[config.mk]
export PLATFORM = asap7
export DESIGN_NAME = radix2_divider
export DESIGN_NICKNAME = d
export VERILOG_FILES = /design/src/rtl/div_pkg.sv /design/src/rtl/radix2_div_ctrl.sv /design/src/rtl/radix2_divider.sv
export SDC_FILE = /design/constraint.sdc
export NUM_CORES = 1
export LEC_CHECK = 0
export BUFFER_PORTS_ARGS = -buffer_cell BUFx4_ASAP7_75t_R
export CORE_MARGIN = 1
export CORE_UTILIZATION = 40
export CORNER = TC
export CTS_BUF_LIST = BUFx4_ASAP7_75t_R
export DETAILED_ROUTE_END_ITERATION = 12
export RECOVER_POWER = 50
export SLEW_MARGIN = 25
export SYNTH_ARGS = -nofsm -noshare
export SYNTH_HDL_FRONTEND = slang
export SYNTH_SLANG_ARGS = --single-unit
export TNS_END_PERCENT = 1
[constraint.sdc]
# times in ps, capacitances in fF
create_clock -name CLK -period 610 [get_ports CLK]
set_clock_uncertainty 15 [all_clocks]
set_input_delay 122 -clock CLK [delete_from_list [all_inputs] [get_ports CLK]]
set_output_delay 122 -clock CLK [all_outputs]
set_load 3 [all_outputs]
[src/rtl/div_pkg.sv]
// rtl/div_pkg.sv - shared state encoding, counter sizing and divide-by-zero constants for the radix-2 divider
package div_pkg;

    typedef enum logic [1:0] {
        IDLE = 2'd0,
        CALC = 2'd1,
        DONE = 2'd2
    } div_state_e;

    function automatic int cnt_width(input int width);
        return $clog2(width + 1);
    endfunction

    // Sliced down to DATA_WIDTH by the user; wide enough for the largest legal width.
    localparam logic [63:0] DBZ_QUOTIENT = '1;
    localparam logic        DBZ_FLAG     = 1'b1;

endpackage

[src/rtl/radix2_div_ctrl.sv]
// rtl/radix2_div_ctrl.sv - IDLE/CALC/DONE sequencer for the radix-2 divider
module radix2_div_ctrl
    import div_pkg::*;
(
    input  logic clk_i,
    input  logic rst_ni,
    input  logic start_i,
    input  logic div_zero_i,
    input  logic calc_last_i,
    output logic accept_o,
    output logic busy_o,
    output logic done_o
);

    div_state_e state_q, state_d;

    always_ff @(posedge clk_i or negedge rst_ni) begin
        if (!rst_ni) begin
            state_q <= IDLE;
        end else begin
            state_q <= state_d;
        end
    end

    // IDLE and DONE share the same acceptance behaviour, which gives back-to-back starts.
    always_comb begin
        state_d  = state_q;
        accept_o = 1'b0;
        case (state_q)
            CALC: begin
                if (calc_last_i) begin
                    state_d = DONE;
                end
            end
            default: begin
                if (start_i) begin
                    accept_o = 1'b1;
                    state_d  = div_zero_i ? DONE : CALC;
                end else begin
                    state_d  = IDLE;
                end
            end
        endcase
    end

    assign busy_o = (state_q == CALC);
    assign done_o = (state_q == DONE);

endmodule

[src/rtl/radix2_divider.sv]
// rtl/radix2_divider.sv - restoring radix-2 divider datapath; define RADIX2_DIVIDER_SIGNED_EN for signed_op support
module radix2_divider
    import div_pkg::*;
#(
    parameter int DATA_WIDTH = 32
) (
    input  logic                  CLK,
    input  logic                  RST,
    input  logic                  start,
    input  logic [DATA_WIDTH-1:0] Operand1,
    input  logic [DATA_WIDTH-1:0] Operand2,
    input  logic                  signed_op,
    output logic [DATA_WIDTH-1:0] quotient,
    output logic [DATA_WIDTH-1:0] remainder,
    output logic                  busy,
    output logic                  done,
    output logic                  div_by_zero
);

    localparam int W  = DATA_WIDTH;
    localparam int CW = cnt_width(DATA_WIDTH);
    localparam logic [CW-1:0] CNT_LAST = CW'(DATA_WIDTH - 1);
    localparam logic [CW-1:0] CNT_W    = CW'(DATA_WIDTH);

    logic          accept, calc_last, div_zero;
    logic [W-1:0]  div_q, div_d, q_q, q_d, r_q, r_d;
    logic [W-1:0]  quot_q, quot_d, rem_q, rem_d;
    logic [CW-1:0] cnt_q, cnt_d;
    logic          dbz_q, dbz_d;
    logic [W-1:0]  a_mag, b_mag;
    logic [W:0]    trial, diff;
    logic [W-1:0]  iter_q, iter_r;

    assign div_zero = (Operand2 == '0);

`ifdef RADIX2_DIVIDER_SIGNED_EN
    logic sfix_q, sfix_d, qneg_q, qneg_d, rneg_q, rneg_d;
    logic a_neg, b_neg;

    assign a_neg     = signed_op & Operand1[W-1];
    assign b_neg     = signed_op & Operand2[W-1];
    assign a_mag     = a_neg ? -Operand1 : Operand1;
    assign b_mag     = b_neg ? -Operand2 : Operand2;
    // Signed runs spend one more CALC cycle (counter == W) applying the result signs.
    assign calc_last = sfix_q ? (cnt_q == CNT_W) : (cnt_q == CNT_LAST);
`else
    logic unused_signed_op;

    assign unused_signed_op = signed_op;
    assign a_mag            = Operand1;
    assign b_mag            = Operand2;
    assign calc_last        = (cnt_q == CNT_LAST);
`endif

    // The partial remainder stays below the divisor, so bit W of diff is a clean borrow.
    assign trial  = {r_q, q_q[W-1]};
    assign diff   = trial - {1'b0, div_q};
    assign iter_r = diff[W] ? trial[W-1:0] : diff[W-1:0];
    assign iter_q = {q_q[W-2:0], ~diff[W]};

    radix2_div_ctrl u_ctrl (
        .clk_i       (CLK),
        .rst_ni      (RST),
        .start_i     (start),
        .div_zero_i  (div_zero),
        .calc_last_i (calc_last),
        .accept_o    (accept),
        .busy_o      (busy),
        .done_o      (done)
    );

    always_comb begin
        div_d  = div_q;
        q_d    = q_q;
        r_d    = r_q;
        cnt_d  = cnt_q;
        quot_d = quot_q;
        rem_d  = rem_q;
        dbz_d  = dbz_q;
`ifdef RADIX2_DIVIDER_SIGNED_EN
        sfix_d = sfix_q;
        qneg_d = qneg_q;
        rneg_d = rneg_q;
`endif
        if (accept) begin
            div_d = b_mag;
            q_d   = a_mag;
            r_d   = '0;
            cnt_d = '0;
`ifdef RADIX2_DIVIDER_SIGNED_EN
            sfix_d = signed_op;
            qneg_d = a_neg ^ b_neg;
            rneg_d = a_neg;
`endif
            if (div_zero) begin
                quot_d = DBZ_QUOTIENT[W-1:0];
                rem_d  = Operand1;
                dbz_d  = DBZ_FLAG;
            end
        end else if (busy) begin
            if (cnt_q != CNT_W) begin
                q_d   = iter_q;
                r_d   = iter_r;
                cnt_d = cnt_q + CW'(1);
            end
            if (calc_last) begin
                quot_d = iter_q;
                rem_d  = iter_r;
                dbz_d  = 1'b0;
`ifdef RADIX2_DIVIDER_SIGNED_EN
                if (sfix_q) begin
                    quot_d = qneg_q ? -q_q : q_q;
                    rem_d  = rneg_q ? -r_q : r_q;
                end
`endif
            end
        end
    end

    always_ff @(posedge CLK or negedge RST) begin
        if (!RST) begin
            div_q  <= '0;
            q_q    <= '0;
            r_q    <= '0;
            cnt_q  <= '0;
            quot_q <= '0;
            rem_q  <= '0;
            dbz_q  <= 1'b0;
        end else begin
            div_q  <= div_d;
            q_q    <= q_d;
            r_q    <= r_d;
            cnt_q  <= cnt_d;
            quot_q <= quot_d;
            rem_q  <= rem_d;
            dbz_q  <= dbz_d;
        end
    end

`ifdef RADIX2_DIVIDER_SIGNED_EN
    always_ff @(posedge CLK or negedge RST) begin
        if (!RST) begin
            sfix_q <= 1'b0;
            qneg_q <= 1'b0;
            rneg_q <= 1'b0;
        end else begin
            sfix_q <= sfix_d;
            qneg_q <= qneg_d;
            rneg_q <= rneg_d;
        end
    end
`endif

    assign quotient    = quot_q;
    assign remainder   = rem_q;
    assign div_by_zero = dbz_q;

endmodule

## After elaboration in Yosys (flattened, before gate mapping)

Cells that the tools add are included.
Widths: inputs -> output; s select.

- Add/sub/neg operators: 2
- Eq/ne operators: 6
- Mux-type cells: 28
- Bitwise operators: 1
- Reductions and logical operators: 6

Operator list:

| cell | count |
|---|---|
| $mux 32 | 15 |
| $sub 33x32->33 | 1 |
| $logic_not 32->1 | 1 |
| $mux 6 | 3 |
| $mux 2 | 4 |
| $add 6x1->6 const B | 1 |
| $eq 6x5->1 const B | 1 |
| $mux 1 | 6 |
| $ne 6x6->1 const B | 1 |
| $reduce_bool 2->1 | 3 |
| $ne 2x1->1 const B | 2 |
| $reduce_and 3->1 | 1 |
| $eq 2x1->1 const B | 1 |
| $eq 2x2->1 const B | 1 |
| $reduce_and 2->1 | 1 |
| $not 1->1 | 1 |

- Register bits after elaboration: 169
- Input port bits: 68
- Output and inout port bits: 67
- Logic and storage cells: 51

## Longest topological paths before layout

Gate-level depths: netlist (run 1).

- Word-level depth: 5
- Gate-level depth with buffers: 14
- Depth with buffers taken out: 12

## Modules after synthesis

Synthesis (run 1) repeated with hierarchy kept, for this count alone.

- Cells, all modules: 1328
- Area total of the unflattened synthesis: 176.126 um2

Modules (own cells, without submodules):

| module | times used | cells each | area an instance (um2) | sequential area each (um2) |
|---|---|---|---|---|
| radix2_divider | 1 | 1315 | 174.406 | 63.306 |
| radix2_div_ctrl | 1 | 13 | 1.720 | 0.758 |

## Least setup slack after synthesis (run 1)

OpenSTA, ideal clock, no wires.

- Kind: input to register
- From: in Operand2[24]
- To: reg quot_q[30] (netlist: quotient[30])
- Setup time: 27.8 ps
- Arrival: 457.1 ps
- Required time: 567.2 ps
- Slack: 110.1 ps
- Cell stages on the path: 9
- Buffers on the path: 3
- Cell sequence: OR4x1 -> OR5x1 -> OR4x1 -> NOR2x1 -> NOR2x1 -> BUFx2 -> BUFx2 -> BUFx2 -> AOI22x1

- Longest elaborated chain between the ends: 3

RTL lines:

| item | RTL line | text |
|---|---|---|
| start: declaration | radix2_divider.sv:11 | `input logic [DATA_WIDTH-1:0] Operand2,` |
| $logic_not 32->1 | radix2_divider.sv:34 | `assign div_zero = (Operand2 == '0);` |
| $ne 2x1->1 (no source line) | - |  |
| $reduce_and 3->1 (no source line) | - |  |
| end signal: assignment | radix2_divider.sv:134 | `quot_q <= quot_d;` |
| end: declaration | radix2_divider.sv:27 | `logic [W-1:0] quot_q, quot_d, rem_q, rem_d;` |

Every way passes these cells.
A chain may end at the register's enable or synchronous reset.

## Final worst setup path (run 1)

- From: reg div_q[0]
- To: reg rem_q[27] (netlist: remainder[27])

- Longest elaborated chain between the ends: 5

RTL lines:

| item | RTL line | text |
|---|---|---|
| start: declaration | radix2_divider.sv:26 | `logic [W-1:0] div_q, div_d, q_q, q_d, r_q, r_d;` |
| start signal: assignment | radix2_divider.sv:130 | `div_q <= div_d;` |
| $sub 33x32->33 | radix2_divider.sv:57 | `assign diff = trial - {1'b0, div_q};` |
| $mux 32 | radix2_divider.sv:58 | `assign iter_r = diff[W] ? trial[W-1:0] : diff[W-1:0];` |
| $mux 32 | radix2_divider.sv:106 | `if (calc_last) begin` |
| $mux 32 | radix2_divider.sv:100 | `end else if (busy) begin` |
| $mux 32 | radix2_divider.sv:85 | `if (accept) begin` |
| end signal: assignment | radix2_divider.sv:135 | `rem_q <= rem_d;` |
| end: declaration | radix2_divider.sv:27 |  |

Every way passes these cells. The select of a mux whose other input is x is not followed.

==> flow_metrics.env, run 1 <==
export IMPL_outcome="finished, violations left"
export IMPL_violations="max-slew violations"
export IMPL_tritoncts_num_buffers=17
export IMPL_post_synth_and_or_nand_nor_area_fraction_pct=20.20
export IMPL_cp_top_family="compound AO/OA/AOI/OAI gates"
export IMPL_final_hold_viol_count=0
export IMPL_clkLatencyLatePin_ps=82
export IMPL_max_slew_worst_pin_slew_ps=333.4
export IMPL_cts_hold_repair_buffers=0
export IMPL_maximum_number_of_pins_on_one_net_before_global_route_repair=82
export IMPL_worst_endpoint_required_ps=671
export IMPL_start_util_pct=40.44
export IMPL_dominantRegCellSynth="DFFASRHQNx1_ASAP7_75t_R"
export IMPL_power_switching_w=0.001347
export IMPL_path_class="reg -> reg"
export IMPL_worst_setup_path_end="remainder[27]"
export IMPL_power_share_switching_pct=44.30
export IMPL_cell_internal_pwr_w=0.001694
export IMPL_drt_antenna_violating_nets=0
export IMPL_cts_repair_resize_count=0
export IMPL_synthAdderAreaFrac_pct=1.067
export IMPL_finalCritPeriodShare_pct=89.86
export IMPL_die_area_um2=502.4
export IMPL_seq_power_share_pct=25.0
export IMPL_syn_area_per_cell_um2=0.1372
export IMPL_post_route_cells_drive_above_1_share_pct=29.33
export IMPL_drt_pass1_iterations=4
export IMPL_crit_cells=12
export IMPL_dpl_hpwl_um=3323
export IMPL_max_clock_freq_mhz=1824
export IMPL_area_growth_synth_to_final_pct=14.68
export IMPL_r2r_start="div_q[0]"
export IMPL_p_comb_share_pct=68.8
export IMPL_num_vias=13410
export IMPL_report_final_slew_viol_count=107
export IMPL_syn_inst=1215
export IMPL_worst_path_max_fanout=10
export IMPL_worst_slack_ps=61.85
export IMPL_ys_types=45
export IMPL_cts_htree_levels=4
export IMPL_critical_path_slowest_cell="DFFASRHQNx1_ASAP7_75t_R"
export IMPL_synth_xor_area_share_pct=6.358
export IMPL_num_fill_cells=2160
export IMPL_netlist_area_um2=166.7
export IMPL_first_global_vias=11330
export IMPL_worst_ir_drop_vdd_mv=3.687
export IMPL_placementRows=75
export IMPL_crit_end_category="flop"
export IMPL_avgViaCountPerCell=8.177
export IMPL_dr_first_iter_drc_count=508
export IMPL_finalSetupViolCount=0
export IMPL_routed_wirelength_um=4454
export IMPL_regToRegEndpoint="remainder[27]"
export IMPL_synth_compound_area_share_pct=26.11
export IMPL_grt_overflow_total=0
export IMPL_boundaryPins=135
export IMPL_first_pass_grt_wire_length_um=6658
export IMPL_slowest_delay_ps=69
export IMPL_die_h_um=22.41
export IMPL_synth_async_reset_ratio_pct=100.0
export IMPL_hold_path_class="reg -> reg"
export IMPL_design_core_area_um2=412.3
export IMPL_critical_path_cell_chain="INVx1, AND2x2, FAx1, MAJx2, OA211x2, OA21x2, OA31x2, OA21x2, OR3x1, AND3x1, AO222x2, AO21x2"
export IMPL_min_period_ps=548.1
export IMPL_drc=0
export IMPL_ctsRootBufferMaster="BUFx4_ASAP7_75t_R"
export IMPL_post_route_util_pct=46.38
export IMPL_die_width_um=22.41
export IMPL_cts_sinks=169
export IMPL_layout_area_seq_um2=64.06
export IMPL_design_area_um2=191.2
export IMPL_multi_input_comb_area_um2=89.58
export IMPL_detailed_route_wire_length_per_cell_um=2.716
export IMPL_final_net_count=1547
export IMPL_worstPathBufferInverterCount=1
export IMPL_dpl_instance_area_um2=188.0
export IMPL_synth_largest_type_area_fraction_pct=38.43
export IMPL_worst_setup_path_startpoint="div_q[0]"
export IMPL_clockBufferDepth=2
export IMPL_rr_worst_depth=12
export IMPL_r2r_slack_ps=62
export IMPL_crit_arrival_ps=610
export IMPL_grt_setup_unrepaired="no"
export IMPL_dp_worst_setup_slack_ps=72.23
export IMPL_tritoncts="done"
export IMPL_place_port_buffers=133
export IMPL_timing_max_cap_violations=0
export IMPL_crit_path_start_kind="flop"
export IMPL_post_synth_main_area_contributors="DFFASRHQNx1_ASAP7_75t_R (38%), AO21x1_ASAP7_75t_R (6.0%), XNOR2x2_ASAP7_75t_R (4.6%)"
export IMPL_antenna_cells_inserted=0
export IMPL_gp_routability_congestion=0.5824
export IMPL_total_number_of_yosys_warnings=1
export IMPL_worst_path_most_repeated_cell="OA21x2_ASAP7_75t_R"
export IMPL_clkTransAtPathRegs_ps=29
export IMPL_grt_usage_pct=10.46
export IMPL_relative_max_transition_margin_pct=-4.195
export IMPL_setup_total_negative_slack_ps=0
export IMPL_areal_power_density_over_the_cells_mw_per_mm2=15910
export IMPL_postCtsSetupBuffers=0
export IMPL_netlist_top_cell_by_area="DFFASRHQNx1_ASAP7_75t_R"
export IMPL_seq_area_frac_synth_pct=38.43
export IMPL_cellLeakagePower_nw=129.6
export IMPL_main_combinational_cell_family_by_area_after_synthesis="compound AO/OA/AOI/OAI gates"
export IMPL_pwr_share_clk_pct=6.3
export IMPL_postSynthRegisterBits=169
-- cells by family (layout without fill, tap and decap cells) --
kind of cell               after synthesis  in the layout
adders and majority gates               13             13
other                                    1            169
and+or+nand+nor                        359            359
buffers and inverters                  234            341
AOI/OAI and AO/OA                      374            374
xor gates and xnor gates                65             65
DFF                                    169            169
-- worst reg2reg max path: stages, from the launching register on --
cell and delay (ps):
DFFASRHQNx1_ASAP7_75t_R 69, INVx1_ASAP7_75t_R 21, AND2x2_ASAP7_75t_R 26, FAx1_ASAP7_75t_R 25, MAJx2_ASAP7_75t_R 39, OA211x2_ASAP7_75t_R 35
OA21x2_ASAP7_75t_R 33, OA31x2_ASAP7_75t_R 39, OA21x2_ASAP7_75t_R 41, OR3x1_ASAP7_75t_R 65, AND3x1_ASAP7_75t_R 55, AO222x2_ASAP7_75t_R 57
AO21x2_ASAP7_75t_R 24
-- cells in the mapped netlist (all sizes together) (38+ instances only) --
| cell type | number |
|---|---|
| DFFASRHQN | 169 |
| INV | 155 |
| AO21 | 115 |
| AND2 | 79 |
| BUF | 79 |
| AND3 | 66 |
| XNOR2 | 60 |
| AO32 | 47 |
| NAND2 | 47 |
| AOI22 | 42 |
| OR3 | 42 |
| OA21 | 38 |
-- cells in the final DEF, fill, tap and decap left out, types with 7 or more instances in the layout --
cell,count
AO221x1_ASAP7_75t_R,24
BUFx3_ASAP7_75t_R,15
AND2x2_ASAP7_75t_R,79
AOI22x1_ASAP7_75t_R,42
OAI21x1_ASAP7_75t_R,20
AO32x1_ASAP7_75t_R,47
BUFx4_ASAP7_75t_R,149
MAJx2_ASAP7_75t_R,12
OA22x2_ASAP7_75t_R,7
OA21x2_ASAP7_75t_R,38
OA211x2_ASAP7_75t_R,31
TIEHIx1_ASAP7_75t_R,169
AND3x1_ASAP7_75t_R,66
AND5x1_ASAP7_75t_R,8
OR3x1_ASAP7_75t_R,42
NAND3x1_ASAP7_75t_R,8
AO22x1_ASAP7_75t_R,14
NOR2x1_ASAP7_75t_R,25
AOI21x1_ASAP7_75t_R,15
OR2x2_ASAP7_75t_R,11
OR5x1_ASAP7_75t_R,23
OR4x1_ASAP7_75t_R,31
NAND2x1_ASAP7_75t_R,47
AND4x1_ASAP7_75t_R,18
AO21x1_ASAP7_75t_R,114
DFFASRHQNx1_ASAP7_75t_R,169
INVx1_ASAP7_75t_R,151
XNOR2x1_ASAP7_75t_R,12
XNOR2x2_ASAP7_75t_R,48
-- area by class of cell --
cell class | count | share of cell area (%)
multi-input cells | 811 | 46.85
flip-flops and latches | 169 | 33.51
repair buffers | 155 | 8.114
tie cells | 169 | 3.866
inverters | 155 | 3.584
well taps | 150 | 2.288
clock buffers | 17 | 0.9075
clock inverters | 14 | 0.8770
-- registers in the layout, summed over array words and instances, names as in the netlist --
| signal | flops |
|---|---|
| quotient | 32 |
| cnt_q | 6 |
| div_q | 32 |
| div_by_zero | 1 |
| q_q | 32 |
| remainder | 32 |
| u_ctrl.state_q | 2 |
| r_q | 32 |
-- worst min path at each step --
stage,start,endpoint,depth (start not counted)
5_1_grt,q_q[28],quotient[29],1
3_5_place_dp,q_q[13],quotient[14],1
6_report,q_q[28],quotient[29],1
2_1_floorplan,remainder[31],remainder[31],1
3_3_place_gp,q_q[16],quotient[17],1
4_1_cts,q_q[28],quotient[29],1
-- power by group through the flow --
| stage | Sequential [W] | Clock, W | Combinational, W |
|---|---|---|---|
| after global routing | 0.000770 | 0.000202 | 0.00217 |
| final | 0.000759 | 0.000191 | 0.00209 |
| after detailed placement | 0.000767 | 0 | 0.00208 |
| after floorplan | 0.000723 | 0 | 0.00179 |
| after CTS | 0.000757 | 0.000192 | 0.00208 |
| after global placement | 0.000767 | 0 | 0.00206 |
-- per-layer routing --
metal  vias up  routed length, um  global-route usage [%]
M6           0                  0                       0
M4          77                437                   2.696
M3         895               2027                   18.99
M5           0                 74                   1.866
M1        4725                  -                       -
M2        7714               1915                   27.99
M7           -                  0                       0
-- through the flow --
step / total power (W) / hold slack [ps] / cells
floorplan: 0.002512 / 40.20 / 1383
global placement: 0.002828 / 41.19 / 1609
detailed placement: 0.002843 / 41.39 / 1609
CTS: 0.003029 / 36.69 / 1640
global route: 0.003146 / 37.61 / 1640
finish: 0.003041 / 36.46 / 1640
(Power assumes the default switching activity.)
==> run 2: changes to the inputs <==
CORE_UTILIZATION = 45   (was 40)
PLACE_DENSITY = 0.65   (was unset)
==> run 2 against run 1 <==
  * The run still ends with max-slew violations unresolved
  * Sequential power is essentially flat
  * Wire length shrank 5.3%
  * First-iteration DRC count shrank 29%
  * Register-to-register slack lost 5 ps
  * Worst setup slack lost 5.4 ps
  * Flip-flop and latch count is the same
  * Clock power shrank 4%
  * Power shrank 0.80%
  * Cell area shrank 0.50%
  * Utilization grew 6.1 points
  * Die area shrank 10%
  * Largest cell class unchanged
  * Hold slack lost 20 ps
  * Highest routed layer unchanged
==> flow_metrics.env, run 2 (same netlist as run 1, synthesis figures left out) <==
export IMPL_outcome="finished, violations left"
export IMPL_violations="max-slew violations"
export IMPL_placementRows=70
export IMPL_place_port_buffers=133
export IMPL_ctsRootBufferMaster="BUFx4_ASAP7_75t_R"
export IMPL_report_final_slew_viol_count=82
export IMPL_instances_no_fill=1625
export IMPL_p_comb_share_pct=68.7
export IMPL_max_slew_worst_pin_slew_ps=333.6
export IMPL_drc=0
export IMPL_most_common_layout_cells="DFFASRHQNx1_ASAP7_75t_R (169), TIEHIx1_ASAP7_75t_R (169), INVx1_ASAP7_75t_R (151)"
export IMPL_areal_power_density_over_the_cells_mw_per_mm2=15860
export IMPL_dpl_instance_area_um2=187.3
export IMPL_final_hold_viol_count=0
export IMPL_power_share_switching_pct=43.93
export IMPL_design_core_area_um2=362.3
export IMPL_cts_sinks=169
export IMPL_cts_repair_resize_count=0
export IMPL_cts_htree_levels=4
export IMPL_grt_overflow_total=0
export IMPL_die_width_um=21.25
export IMPL_worst_ir_drop_vdd_mv=4.202
export IMPL_m3WireLength_um=1934
export IMPL_final_net_count=1544
export IMPL_gp_routability_congestion=0.5849
export IMPL_design_area_um2=190.2
export IMPL_cellLeakagePower_nw=128.9
export IMPL_dp_cells=1594
export IMPL_first_global_vias=11130
export IMPL_drt_pass1_iterations=4
export IMPL_cell_internal_pwr_w=0.001691
export IMPL_worst_endpoint_required_ps=658
export IMPL_tritoncts="done"
export IMPL_power_switching_w=0.001325
export IMPL_worst_path_max_fanout=81
export IMPL_num_fill_cells=1991
export IMPL_seq_power_share_pct=25.3
export IMPL_timing_max_cap_violations=0
export IMPL_routed_wirelength_um=4216
export IMPL_detailed_route_wire_length_per_cell_um=2.594
export IMPL_maximum_number_of_pins_on_one_net_before_global_route_repair=82
export IMPL_first_pass_grt_wire_length_um=6335
export IMPL_tritoncts_num_buffers=17
export IMPL_drt_antenna_violating_nets=0
export IMPL_crit_path_start_kind="flop"
export IMPL_dr_wl_m4_um=517
export IMPL_hold_path_class="in -> async"
export IMPL_post_route_util_pct=52.50
export IMPL_antenna_cells_inserted=0
export IMPL_total_routed_wire_length_on_the_m2_layer_um=1705
export IMPL_finalSetupViolCount=0
export IMPL_avgViaCountPerCell=8.159
export IMPL_grt_usage_pct=11.01
export IMPL_area_growth_synth_to_final_pct=14.11
export IMPL_crit_arrival_ps=601
export IMPL_dpl_hpwl_um=3135
export IMPL_grt_setup_unrepaired="no"
export IMPL_boundaryPins=135
export IMPL_postCtsSetupBuffers=0
export IMPL_num_vias=13260
export IMPL_max_clock_freq_mhz=1806
export IMPL_crit_end_category="flop"
export IMPL_path_class="reg -> reg"
export IMPL_start_util_pct=46.01
export IMPL_finalCritPeriodShare_pct=90.75
export IMPL_pwr_share_clk_pct=6.1
export IMPL_cts_hold_repair_buffers=0
export IMPL_hold_ws_ps=16.92
export IMPL_dr_first_iter_drc_count=363
export IMPL_relative_max_transition_margin_pct=-4.241
export IMPL_min_period_ps=553.6
export IMPL_post_route_cells_drive_above_1_share_pct=29.09
export IMPL_setup_total_negative_slack_ps=0
export IMPL_clockBufferDepth=2
export IMPL_die_area_um2=451.4
export IMPL_die_h_um=21.25
export IMPL_clkTransAtPathRegs_ps=28
export IMPL_clkLatencyLatePin_ps=81
run 2: worst paths after layout:
path | from | endpoint | slack [ps] | depth (start not counted)
setup / recovery | u_ctrl.state_q[1] | r_q[28] | 56 | 9
hold / removal | RST | remainder[22] | 17 | 1
setup reg to reg | u_ctrl.state_q[1] | r_q[28] | 56 | 9
hold reg to reg | q_q[29] | quotient[30] | 37 | 1
max in group asynchronous | RST | r_q[16] | 200 | 4
min in group CLK | q_q[29] | quotient[30] | 37 | 1
run 2: cell type report:
class / count / area, um2 / area share (%)
clock buffers: 18 / 1.837 / 0.9657
clock inverters: 11 / 1.166 / 0.6132
inverters: 155 / 6.853 / 3.602
multi-input cells: 811 / 89.58 / 47.09
flip-flops and latches: 169 / 64.06 / 33.68
well taps: 140 / 4.082 / 2.146
tie cells: 169 / 7.392 / 3.886
repair buffers: 152 / 15.25 / 8.017
run 2: metal layers:
| metal | part of all wire (%) | track usage [%] |
|---|---|---|
| M6 | 0 | 0 |
| M2 | 40 | 29.27 |
| M3 | 46 | 20.54 |
| M7 | 0 | 0 |
| M4 | 12 | 2.532 |
| M5 | 1.4 | 1.780 |
run 2: worst max-delay path: stages, from the launching register on:
cell	delay, ps
DFFASRHQNx1_ASAP7_75t_R	66
AND2x2_ASAP7_75t_R	28
INVx1_ASAP7_75t_R	15
BUFx3_ASAP7_75t_R	40
NAND2x1_ASAP7_75t_R	20
BUFx2_ASAP7_75t_R	118
NAND2x1_ASAP7_75t_R	129
AND2x2_ASAP7_75t_R	43
AO32x1_ASAP7_75t_R	24
AO21x1_ASAP7_75t_R	18
run 2: per-stage QoR:
step	worst slack [ps]	total power, W
floorplan	110.1	0.002512
global placement	71.21	0.002807
detailed placement	68.44	0.002824
CTS	69.46	0.003004
global route	32.53	0.003118
finish	56.42	0.003017
run 2: power by group through the flow:
stage	Combinational, W	Clock [W]	Sequential [W]
after CTS	0.00206	0.000185	0.000760
after floorplan	0.00179	0	0.000723
after global routing	0.00215	0.000194	0.000774
after global placement	0.00204	0	0.000769
final	0.00207	0.000183	0.000762
after detailed placement	0.00205	0	0.000769
==> run 3: changes to the inputs <==
PLACE_DENSITY = 0.64   (was 0.65)
==> run 3 against run 2 <==
  * The run still ends with max-slew violations unresolved
  * Worst setup slack better by 3.7 ps
  * Clock power increased by 4%
  * Sequential power is essentially flat
  * Largest cell class unchanged
  * Die area stayed put
  * Critical endpoint unchanged
  * Largest power group unchanged
  * Cell area rose by 0.21%
==> flow_metrics.env, run 3 (same netlist as run 1, synthesis figures left out) <==
export IMPL_worst_setup_path_startpoint="u_ctrl.state_q[1]"
export IMPL_grt_usage_pct=11.27
export IMPL_power_share_switching_pct=44.23
export IMPL_finalSetupViolCount=0
export IMPL_die_area_um2=451.4
export IMPL_p_comb_share_pct=68.6
export IMPL_setup_total_negative_slack_ps=0
export IMPL_worst_slack_ps=60.08
export IMPL_design_core_area_um2=362.3
export IMPL_gr_usage_m2_pct=30.17
export IMPL_crit_arrival_ps=598
export IMPL_timing_max_cap_violations=0
export IMPL_areal_power_density_over_the_cells_mw_per_mm2=15920
export IMPL_post_route_util_pct=52.62
export IMPL_finalCritPeriodShare_pct=90.15
export IMPL_maximum_number_of_pins_on_one_net_before_global_route_repair=82
export IMPL_worst_hold_path_num_cells=1
export IMPL_most_common_layout_cells="DFFASRHQNx1_ASAP7_75t_R (169), TIEHIx1_ASAP7_75t_R (169), INVx1_ASAP7_75t_R (151)"
export IMPL_cell_internal_pwr_w=0.001693
export IMPL_worst_path_max_fanout=81
export IMPL_cellLeakagePower_nw=129.2
export IMPL_hold_ws_ps=35.63
export IMPL_first_global_vias=11370
export IMPL_routed_wirelength_um=4289
export IMPL_pwr_share_clk_pct=6.3
export IMPL_gp_routability_congestion=0.5955
export IMPL_drt_pass1_iterations=4
export IMPL_antenna_cells_inserted=0
export IMPL_grt_setup_unrepaired="no"
export IMPL_max_slew_worst_pin_slew_ps=358.5
export IMPL_dp_cells=1595
export IMPL_tritoncts="done"
export IMPL_tritoncts_num_buffers=17
export IMPL_detailed_route_wire_length_per_cell_um=2.636
export IMPL_post_route_cells_drive_above_1_share_pct=29.19
export IMPL_cts_repair_resize_count=0
export IMPL_r2r_start="u_ctrl.state_q[1]"
export IMPL_clockBufferDepth=2
export IMPL_crit_path_start_kind="flop"
export IMPL_num_vias=13360
export IMPL_hold_path_startpoint="q_q[8]"
export IMPL_relative_max_transition_margin_pct=-12.04
export IMPL_dpl_hpwl_um=3189
export IMPL_worst_ir_drop_vdd_mv=3.712
export IMPL_die_h_um=21.25
export IMPL_rr_worst_depth=9
export IMPL_placementRows=70
export IMPL_final_hold_viol_count=0
export IMPL_cts_hold_repair_buffers=0
export IMPL_violations="max-slew violations"
export IMPL_path_class="reg -> reg"
export IMPL_drt_antenna_violating_nets=0
export IMPL_busiest_grt_layer="M2"
export IMPL_min_period_ps=549.9
export IMPL_drc=0
export IMPL_gr_m4_demand_resource_pct=2.181
export IMPL_avgViaCountPerCell=8.212
export IMPL_area_growth_synth_to_final_pct=14.35
export IMPL_m3_resource_use_gr_pct=20.89
export IMPL_worst_endpoint_required_ps=658
export IMPL_r2r_slack_ps=60
export IMPL_grt_overflow_total=0
export IMPL_start_util_pct=46.01
export IMPL_postCtsSetupBuffers=0
export IMPL_instances_no_fill=1627
export IMPL_final_net_count=1544
export IMPL_power_switching_w=0.001342
export IMPL_first_pass_grt_wire_length_um=6466
export IMPL_cts_htree_levels=4
export IMPL_place_port_buffers=133
export IMPL_ctsRootBufferMaster="BUFx4_ASAP7_75t_R"
export IMPL_dr_first_iter_drc_count=414
export IMPL_report_final_slew_viol_count=156
export IMPL_crit_end_category="flop"
export IMPL_hold_path_class="reg -> reg"
export IMPL_clkLatencyLatePin_ps=81
export IMPL_cts_sinks=169
export IMPL_die_width_um=21.25
export IMPL_num_fill_cells=1963
export IMPL_max_clock_freq_mhz=1818
export IMPL_boundaryPins=135
export IMPL_dp_worst_setup_slack_ps=54.82
export IMPL_clkTransAtPathRegs_ps=29
export IMPL_seq_power_share_pct=25.1
export IMPL_outcome="finished, violations left"
[run 3: cell types whose count changed in the layout (fill, tap and decap cells not counted)]
cell                      change
INVx2_ASAP7_75t_R             +2
BUFx4_ASAP7_75t_R             -1
BUFx2_ASAP7_75t_R             -1
INVx4_ASAP7_75t_R             +3
CKINVDCx5p33_ASAP7_75t_R      +1
INVx6_ASAP7_75t_R             +1
BUFx3_ASAP7_75t_R             +1
INVx3_ASAP7_75t_R             -3
INVx5_ASAP7_75t_R             -1
[run 3: final timing paths]
| path | endpoint |
|---|---|
| min in group asynchronous | quotient[24] |
| worst max-delay path | r_q[28] |
| max in group asynchronous | cnt_q[5] |
| worst min-delay path | quotient[9] |
| worst max register to register | r_q[28] |
| worst min register to register | quotient[9] |
[run 3: power by group through the flow]
| stage | registers, W | clock network, W | logic (W) |
|---|---|---|---|
| after floorplan | 0.000723 | 0 | 0.00179 |
| after global placement | 0.000768 | 0 | 0.00205 |
| after detailed placement | 0.000770 | 0 | 0.00206 |
| after CTS | 0.000760 | 0.000192 | 0.00207 |
| after global routing | 0.000774 | 0.000201 | 0.00216 |
| final | 0.000762 | 0.000190 | 0.00208 |
[run 3: stage by stage]
stage	cell area, um2	power [W]
2_1_floorplan	174.1	0.002512
3_3_place_gp	187.4	0.002813
3_5_place_dp	187.4	0.002833
4_1_cts	190.8	0.003020
5_1_grt	190.6	0.003135
6_report	190.6	0.003035
[run 3: layout make-up]
class	count	area [um2]	share of cell area, %
Clock buffer	17	1.735	0.9101
Clock inverter	14	1.662	0.8719
Inverter	155	6.853	3.595
Multi-Input combinational cell	811	89.58	46.99
Sequential cell	169	64.06	33.61
Tap cell	140	4.082	2.141
Tie cell	169	7.392	3.878
Timing Repair Buffer	152	15.27	8.008
[run 3: worst max-delay path, stage by stage (launching register included)]
cell                     delay [ps]
DFFASRHQNx1_ASAP7_75t_R          66
AND2x2_ASAP7_75t_R               28
INVx1_ASAP7_75t_R                15
BUFx3_ASAP7_75t_R                38
NAND2x1_ASAP7_75t_R              21
BUFx2_ASAP7_75t_R               122
NAND2x1_ASAP7_75t_R             127
AND2x2_ASAP7_75t_R               43
AO32x1_ASAP7_75t_R               24
AO21x1_ASAP7_75t_R               18
[run 3: per-layer routing]
layer / wire (um) / vias up / part of all wire [%]
M2: 1770 / 7559 / 41
M7: 0 / - / 0
M1: - / 4717 / -
M3: 1953 / 1005 / 46
M4: 481 / 80 / 11
M6: 0 / 0 / 0
M5: 84 / 0 / 2.0
